$ cat config.mk
export PLATFORM = asap7
export DESIGN_NAME = text_ram_reader
export DESIGN_NICKNAME = d
export VERILOG_FILES = /design/src/rtl/text_ram_reader.sv
export SDC_FILE = /design/constraint.sdc
export NUM_CORES = 1
export LEC_CHECK = 0
export BUFFER_PORTS_ARGS = -buffer_cell BUFx4_ASAP7_75t_R
export CAP_MARGIN = 0
export CORE_ASPECT_RATIO = 0.8
export CORE_MARGIN = 2
export CORE_UTILIZATION = 34
export CORNER = BC
export DETAILED_ROUTE_END_ITERATION = 6
export PLACE_DENSITY = 0.57
export SYNTH_ARGS = -nofsm -noshare
export SYNTH_HDL_FRONTEND = slang
export SYNTH_SLANG_ARGS = --single-unit
export TNS_END_PERCENT = 10
$ cat constraint.sdc
# times in ps, capacitances in fF
create_clock -name clk -period 320 [get_ports clk]
set_clock_uncertainty 5 [all_clocks]
set_input_delay 32 -clock clk [delete_from_list [all_inputs] [get_ports clk]]
set_output_delay 32 -clock clk [all_outputs]
set_load 2 [all_outputs]
$ cat src/rtl/text_ram_reader.sv
// Text-mode overlay: scans the character RAM against the VGA counters, fetches glyph rows
// from the font ROM and produces a 1-bit pixel with de/hs/vs delayed by the same 5 clocks.
module text_ram_reader #(
  parameter int COLS         = 80,
  parameter int ROWS         = 25,
  parameter int X0           = 0,
  parameter int Y0           = 40,
  parameter int BLINK_FRAMES = 30
) (
  input  logic        clk,
  input  logic        rst_n,
  input  logic [9:0]  hcount,
  input  logic [9:0]  vcount,
  input  logic        de_in,
  input  logic        hs_in,
  input  logic        vs_in,
  input  logic [10:0] cursor_addr,
  output logic [10:0] ram_addr,
  input  logic [7:0]  ram_dout,
  output logic [11:0] rom_addr,
  input  logic [7:0]  rom_dout,
  output logic        pix_on,
  output logic        de_out,
  output logic        hs_out,
  output logic        vs_out
);

  localparam int          FW     = (BLINK_FRAMES > 1) ? $clog2(BLINK_FRAMES) : 1;
  localparam logic [10:0] X0_L   = 11'(X0);
  localparam logic [10:0] Y0_L   = 11'(Y0);
  localparam logic [10:0] W_L    = 11'(8 * COLS);
  localparam logic [10:0] H_L    = 11'(16 * ROWS);
  localparam logic [10:0] COLS_L = 11'(COLS);
  localparam logic [FW-1:0] LAST_L = FW'(BLINK_FRAMES - 1);

  // side info word: [8]=in_win [7]=cursor hit [6:3]=glyph row [2:0]=pixel bit
  logic [10:0] dx_s, dy_s, cell_s;
  logic        in_win_s, hit_s, glyph_s, under_s, pix_s;
  logic [8:0]  side1_r, side2_r, side3_r, side4_r;
  logic        blank3_r, blank4_r;
  logic [14:0] sync_r;
  logic        vs_prev_r, phase_r;
  logic [FW-1:0] frame_cnt_r;

  // Window decode; left/top of window wraps dx/dy past the width so one compare suffices.
  always_comb begin
    dx_s     = {1'b0, hcount} - X0_L;
    dy_s     = {1'b0, vcount} - Y0_L;
    in_win_s = de_in && (dx_s < W_L) && (dy_s < H_L);
    cell_s   = {4'd0, dy_s[10:4]} * COLS_L + {3'd0, dx_s[10:3]};
    hit_s    = in_win_s && (cell_s == cursor_addr);
  end

  // Address and side-info pipeline (E1..E4).
  always_ff @(posedge clk or negedge rst_n) begin
    if (!rst_n) begin
      ram_addr <= 11'd0;
      rom_addr <= 12'd0;
      side1_r  <= 9'd0;
      side2_r  <= 9'd0;
      side3_r  <= 9'd0;
      side4_r  <= 9'd0;
      blank3_r <= 1'b0;
      blank4_r <= 1'b0;
    end else begin
      if (in_win_s) begin
        ram_addr <= cell_s;
      end else begin
        ram_addr <= ram_addr;
      end
      side1_r <= {in_win_s, hit_s, dy_s[3:0], dx_s[2:0]};
      side2_r <= side1_r;
      if (side2_r[8]) begin
        rom_addr <= {ram_dout, side2_r[6:3]};
      end else begin
        rom_addr <= rom_addr;
      end
      blank3_r <= (ram_dout == 8'hFF);
      side3_r  <= side2_r;
      blank4_r <= blank3_r;
      side4_r  <= side3_r;
    end
  end

  // 0xFF cells suppress the glyph but still carry the cursor underline.
  always_comb begin
    glyph_s = rom_dout[3'd7 - side4_r[2:0]];
    under_s = side4_r[7] && phase_r && (side4_r[6:3] >= 4'd14);
    pix_s   = side4_r[8] && ((glyph_s && !blank4_r) || under_s);
  end

  // Pixel output (E5) and the matching 5-deep de/hs/vs delay line.
  always_ff @(posedge clk or negedge rst_n) begin
    if (!rst_n) begin
      pix_on <= 1'b0;
      sync_r <= 15'd0;
    end else begin
      pix_on <= pix_s;
      sync_r <= {sync_r[11:0], de_in, hs_in, vs_in};
    end
  end

  assign de_out = sync_r[14];
  assign hs_out = sync_r[13];
  assign vs_out = sync_r[12];

  // Cursor blink: count vsync rising edges, toggle phase every BLINK_FRAMES frames.
  always_ff @(posedge clk or negedge rst_n) begin
    if (!rst_n) begin
      vs_prev_r   <= 1'b0;
      frame_cnt_r <= '0;
      phase_r     <= 1'b1;
    end else begin
      vs_prev_r <= vs_in;
      if (vs_in && !vs_prev_r) begin
        if (frame_cnt_r == LAST_L) begin
          frame_cnt_r <= '0;
          phase_r     <= ~phase_r;
        end else begin
          frame_cnt_r <= frame_cnt_r + FW'(1);
        end
      end else begin
        frame_cnt_r <= frame_cnt_r;
      end
    end
  end

endmodule

==> out/qor.yml, run 1 <==
status:
  outcome: "completed"
power_and_ir_drop:
  comb_power_share_pct: 32.7
  seq_power_share_pct: 40.5
  powerDensity_nw_per_um2: 14090
  switching_power_mw: 0.3035
  peakVddDrop_v: 0.004261
  clock_power_share_pct: 26.9
  finalPower_mw: 1.002
  cellLeakagePower_nw: 34.11
  intPower_mw: 0.6981
  switching_share_pct: 30.30
worst_setup_path:
  crit_family: "simple AND/OR/NAND/NOR gates"
  cp.depth: 12
  path_cells: "BUFx4 > OA21x2 > OR4x1 > XNOR2x2 > XNOR2x2 > FAx1 > OR2x2 > NOR3x1 > OR5x1 > XOR2x2 > XOR2x1 > AND4x2"
  cp_num_buf_inv: 1
  criticalPathCategory: "in -> reg"
  crit_path_end_kind: "flop"
  critical_path.most_common_cell: "XNOR2x2"
  cpPeakStageDelay_ps: 34
  cp_max_fo: 6
  r2r.worst_path.cells: 3
  crit_required_ps: 348
  start_kind: "primary input"
  crit_slowest_cell: "OR5x1"
  critPathArrivalTime_ps: 312
clock_tree:
  cts_resized: 0
  ctsLongestPathBuffers: 2
  cts_tree: "built"
  cts_root_buffer: "BUFx4"
  clk_latency_ps: 48
  clkTransAtPathRegs_ps: 17
  cts.sinks: 81
  htreeDepth: 3
  cts_buffers: 9
route:
  viasPerCell: 5.267
  antenna_left: 0
  num_vias: 3292
  wirelength_um: 919
  dr_wl_m4_um: 88
  drt-initial-drc-count: 97
  drt_pass1_iterations: 3
  drc: 0
  wl_per_cell_um: 1.470
  wl_m3_um: 424
  m2Wirelength_um: 363
grt:
  grt_overflow: 0
  grt_max_degree: 82
  grt_pass1_wl_um: 1510
  track_usage_pct: 4.297
  grt_pass1_vias: 3106
synthesis:
  synthArstFlopShare_pct: 100.0
  synth_cell_types: 32
  avgSynthCellArea_um2: 0.1592
  synth.most_common_cell: "INVx1"
  syn_inst: 326
  synthTopCellsByArea: "DFFASRHQNx1 (59%), INVx1 (7.1%), XNOR2x2 (5.6%), AO21x1 (3.9%), AND2x2 (2.5%)"
  synth_top_cell_by_area: "DFFASRHQNx1"
  synth-seq-cells: 81
  yosysTopAreaCellShare_pct: 59.17
  syn_area_um2: 51.89
  yosysSeqAreaShare_pct: 59.17
  synthFlopType: "DFFASRHQNx1"
  ys_warn_count: 1
  synth_top_cells_by_count: "INVx1 (84), DFFASRHQNx1 (81), AO21x1 (23)"
run:
  max-cap-violations: 0
placement:
  gp_congestion: 0.5122
  place_hpwl_um: 721.7
  placed_cell_area_um2: 66.72
  port_buffers: 78
  dp.cells: 576
cells_and_area:
  nets: 596
  synthToLayoutAreaGrowth_pct: 36.95
  utilization_pct: 47.97
  layout-drive-gt1-share_pct: 38.90
  layout.cells.non_filler: 625
  n_antenna_cell: 0
  final_cell_area_um2: 71.06
timing:
  rsz0062_at_grt: "no"
  drv_slew: 0
  relSlewSlack_pct: 50.39
  hold_viol: 0
  tns_ps: 0
  fin_crit_sh_pct: 88.81
  worstMarginPinSlew_ps: 158.8
  fmax_mhz: 3519
  setup_violations: 0
  period_needed_ps: 284.2
hold_path:
  hold_path_depth: 3
  hp-class: "in -> reg"
die:
  io_pins: 79
  die_w_um: 17.81
  coreArea_um2: 148.1
  fp.dieH_um: 15.05
  dieArea_um2: 268.1
  start_util_pct: 35.03
  row_count: 40
[cell families after synthesis]
group,after synthesis,share of synthesized area [%]
xor+xnor,25,7.755
buf+inv,94,8.767
flops,81,59.17
fa+ha+maj,4,1.573
other cells,1,0.08429
simple gates,70,12.70
compound gates,51,9.947
[state kept, by name, indices dropped and copies added, names as in the netlist]
signal       count
blank3_r         1
blank4_r         1
frame_cnt_r      5
phase_r          1
pix_on           1
ram_addr        11
rom_addr        12
side1_r          9
side2_r          9
side3_r          8
side4_r          8
sync_r          15
[power groups by stage]
stage	Sequential [mW]	Clock, mW	Combinational, mW
floorplan	0.410	0	0.215
global placement	0.414	0	0.320
detailed placement	0.414	0	0.322
CTS	0.406	0.277	0.331
global route	0.408	0.288	0.345
finish	0.405	0.269	0.327
[through the flow]
step / hold slack [ps] / setup slack [ps]
2_1_floorplan: 1.208 / -6.956
3_3_place_gp: 25.96 / -9.345
3_5_place_dp: 26.05 / -12.48
4_1_cts: 2.102 / 37.64
5_1_grt: 1.886 / 30.17
6_report: 5.283 / 35.79
[cell usage in the layout (no fill, tap or decap)]
cell type     n
OR5x1         2
NOR3x1        1
INVx5         3
OAI21x1       7
OR2x2         3
OR3x1         7
AND4x2        1
OA21x2       12
AND2x2       15
BUFx2        33
AO21x1       23
INVx3         2
TIEHIx1      81
BUFx3        21
NAND2x1      14
BUFx4        87
AND5x1        4
AND4x1        4
OA211x2       6
XNOR2x2      18
NAND3x1       1
NOR2x1        9
AND3x2        1
BUFx8         1
FAx1          4
XOR2x1        1
XOR2x2        6
BUFx12        2
OR4x1         2
AOI211x1      1
OR3x2         1
AND3x1        5
DFFASRHQNx1  81
AOI21x1       2
INVx1        84
[routing by layer]
layer / part of all wire [%] / track usage [%] / vias to the layer above
M6: 0 / 0 / 0
M3: 46 / 7.967 / 136
M5: 4.7 / 1.383 / 0
M4: 9.6 / 2.870 / 43
M2: 39 / 8.995 / 1782
M7: 0 / 0 / -
M1: - / - / 1331
[tightest hold or removal path: stages]
cell   delay (ps)
BUFx4          17
BUFx3          15
INVx1           6
[path summary, 6_finish.rpt]
| kind | slack, ps | startpoint | to |
|---|---|---|---|
| max in group asynchronous | 233 | rst_n | phase_r |
| min reg2reg | 24 | side1_r[5] | side2_r[5] |
| min in group asynchronous | 15 | rst_n | rom_addr[10] |
| max | 36 | vcount[3] | side1_r[7] |
| max reg2reg | 132 | side2_r[8] | rom_addr[0] |
| min | 5 | vcount[3] | side1_r[6] |
[layout make-up]
class	instances	area (um^2)
multi-input combinational	150	16.59
fill	798	77.07
timing repair buffer	132	12.20
clock inverter	4	0.3791
clock buffer	12	1.560
tap	80	2.333
sequential	81	30.71
tie	81	3.543
inverter	85	3.747
[what timing repair did]
item | in CTS | in global routing
setup endpoints to repair | 0 | 0
endpoints found under the hold margin | 23 | 5
setup buffers | 0 | 0
hold buffers | 31 | 2
Power figures use the tool's default switching activity.
==> run 2: changes to the inputs <==
--- a/config.mk
+++ b/config.mk
@@ -9,10 +9,10 @@
 export CAP_MARGIN = 0
 export CORE_ASPECT_RATIO = 0.8
 export CORE_MARGIN = 2
-export CORE_UTILIZATION = 34
+export CORE_UTILIZATION = 50
 export CORNER = BC
 export DETAILED_ROUTE_END_ITERATION = 6
-export PLACE_DENSITY = 0.57
+export PLACE_DENSITY = 0.77
 export SYNTH_ARGS = -nofsm -noshare
 export SYNTH_HDL_FRONTEND = slang
 export SYNTH_SLANG_ARGS = --single-unit
==> run 2 against run 1 <==
The run now ends with hold timing unresolved. Final cell count down 2.9%. Routed wire length rose by 4.5%. Via count rose by 3.6%. Core utilization grew 22 points. Sequential share of layout area rose by 0.35 points. Non-clock buffer count decreased by 4. Worst setup slack worse by 0.98 ps. Maximum frequency decreased by 0.34%. First-iteration DRC count unchanged. Hold slack lost 19 ps. Count of clock-buffer cells in the layout increased by 2.
==> out/qor.yml, run 2 (synthesis gave the netlist of run 1 again) <==
status:
  outcome: "finished, violations left"
  violations: "hold timing"
die:
  io_pins: 79
  fp.dieH_um: 13.11
  start_util_pct: 51.60
  dieArea_um2: 201.8
  row_count: 33
  coreArea_um2: 100.6
  die_w_um: 15.39
route:
  viasPerCell: 5.618
  num_vias: 3410
  drc: 0
  wirelength_um: 960
  wl_per_cell_um: 1.582
  antenna_left: 0
  drt_pass1_iterations: 2
  drt-initial-drc-count: 97
clock_tree:
  htreeDepth: 3
  postCtsSetupBuffers: 0
  ctsLongestPathBuffers: 2
  cts_resized: 0
  cts_hold_buffers: 32
  cts_root_buffer: "BUFx4"
  cts.sinks: 81
  cts_buffers: 9
  cts_tree: "built"
  clk_latency_ps: 47
  clkTransAtPathRegs_ps: 19
cells_and_area:
  largest_reg_flops: 15
  layout.cells.non_filler: 607
  nets: 592
  layout-drive-gt1-share_pct: 38.45
  layout_common_cells: "BUFx4 (87), INVx1 (84), DFFASRHQNx1 (81), TIEHIx1 (81), BUFx2 (33)"
  final_common_cell: "BUFx4"
  synthToLayoutAreaGrowth_pct: 35.85
  reg.largest.list: "sync_r: 15 flops, rom_addr: 12 flops, ram_addr: 11 flops"
  n_antenna_cell: 0
  top_register: "sync_r"
power_and_ir_drop:
  peakVddDrop_v: 0.008286
  cellLeakagePower_nw: 34.08
  powerDensity_nw_per_um2: 14460
grt:
  grt_pass1_wl_um: 1593
  grt_max_degree: 82
  grt_overflow: 0
  track_usage_pct: 6.075
  grt_pass1_vias: 3319
worst_setup_path:
  critPathArrivalTime_ps: 312
  crit_slowest_cell: "OR5x1"
  criticalPathCategory: "in -> reg"
  critical_path.most_common_cell: "XNOR2x2"
  reg2reg_setup_slack_ps: 132
  cp_max_fo: 6
  crit_path_end_kind: "flop"
  crit_family: "simple AND/OR/NAND/NOR gates"
  cp_num_buf_inv: 1
  path_cells: "BUFx4 > OA21x2 > OR4x1 > XNOR2x2 > XNOR2x2 > FAx1 > OR2x2 > NOR3x1 > OR5x1 > XOR2x2 > XOR2x1 > AND4x2"
  cpPeakStageDelay_ps: 34
  crit_required_ps: 347
  start_kind: "primary input"
timing:
  worstMarginPinSlew_ps: 224.6
  fmax_mhz: 3507
  drv_slew: 0
  hold_viol: 10
  relSlewSlack_pct: 29.82
  period_needed_ps: 285.2
  whs_ps: -14.09
  rsz0062_at_grt: "no"
  fin_crit_sh_pct: 89.12
  setup_violations: 0
hold_path:
  hp-class: "in -> async"
placement:
  port_buffers: 78
  place_hpwl_um: 742.2
  dp.cells: 559
  gp_congestion: 0.5191
run:
  max-cap-violations: 0
## run 2: layout make-up
cell class,instances,area (um^2)
fill,513,30.06
clock inverter,2,0.1895
tie,81,3.543
inverter,85,3.747
clock buffer,14,1.866
sequential,81,30.71
tap,66,1.925
multi-input combinational,150,16.59
timing repair buffer,128,11.93
## run 2: worst register-to-register path, stage delays in order (launching register included)
cell and delay (ps):
DFFASRHQNx1 41, INVx1 12, OR3x1 33, OR2x2 24, OR4x1 33, XOR2x2 27
## run 2: through the flow
step / instance area (um^2) / TNS, ps / setup slack [ps] / util [%] / power [mW]
global route: 70.49 / 0 / 28.91 / 70.10 / 1.052
finish: 70.49 / 0 / 34.82 / 70.10 / 1.020
CTS: 70.49 / 0 / 36.03 / 70.10 / 1.024
detailed placement: 66.11 / -17.74 / -12.47 / 65.74 / 0.7371
global placement: 66.11 / -10.83 / -8.929 / 65.74 / 0.7322
floorplan: 55.65 / -6.956 / -6.956 / - / 0.6243
## run 2: per-layer routing
layer	track usage [%]	routed length [um]
M6	0	0
M7	0	0
M3	11.50	449
M5	1.440	23
M4	4.363	139
M2	12.72	347
## run 2: final timing paths
kind,start,to,depth (start not counted)
max in group asynchronous,rst_n,phase_r,1
max reg2reg,sync_r[0],phase_r,5
min in group clk,vcount[3],side1_r[6],3
min,rst_n,rom_addr[0],1
min reg2reg,sync_r[8],sync_r[11],1
max,vcount[3],side1_r[7],12
## run 2: where the power goes
group	internal (mW)	total (mW)	switching (mW)
clock network	0.152	0.283	0.131
registers	0.372	0.407	0.0355
logic	0.194	0.329	0.135
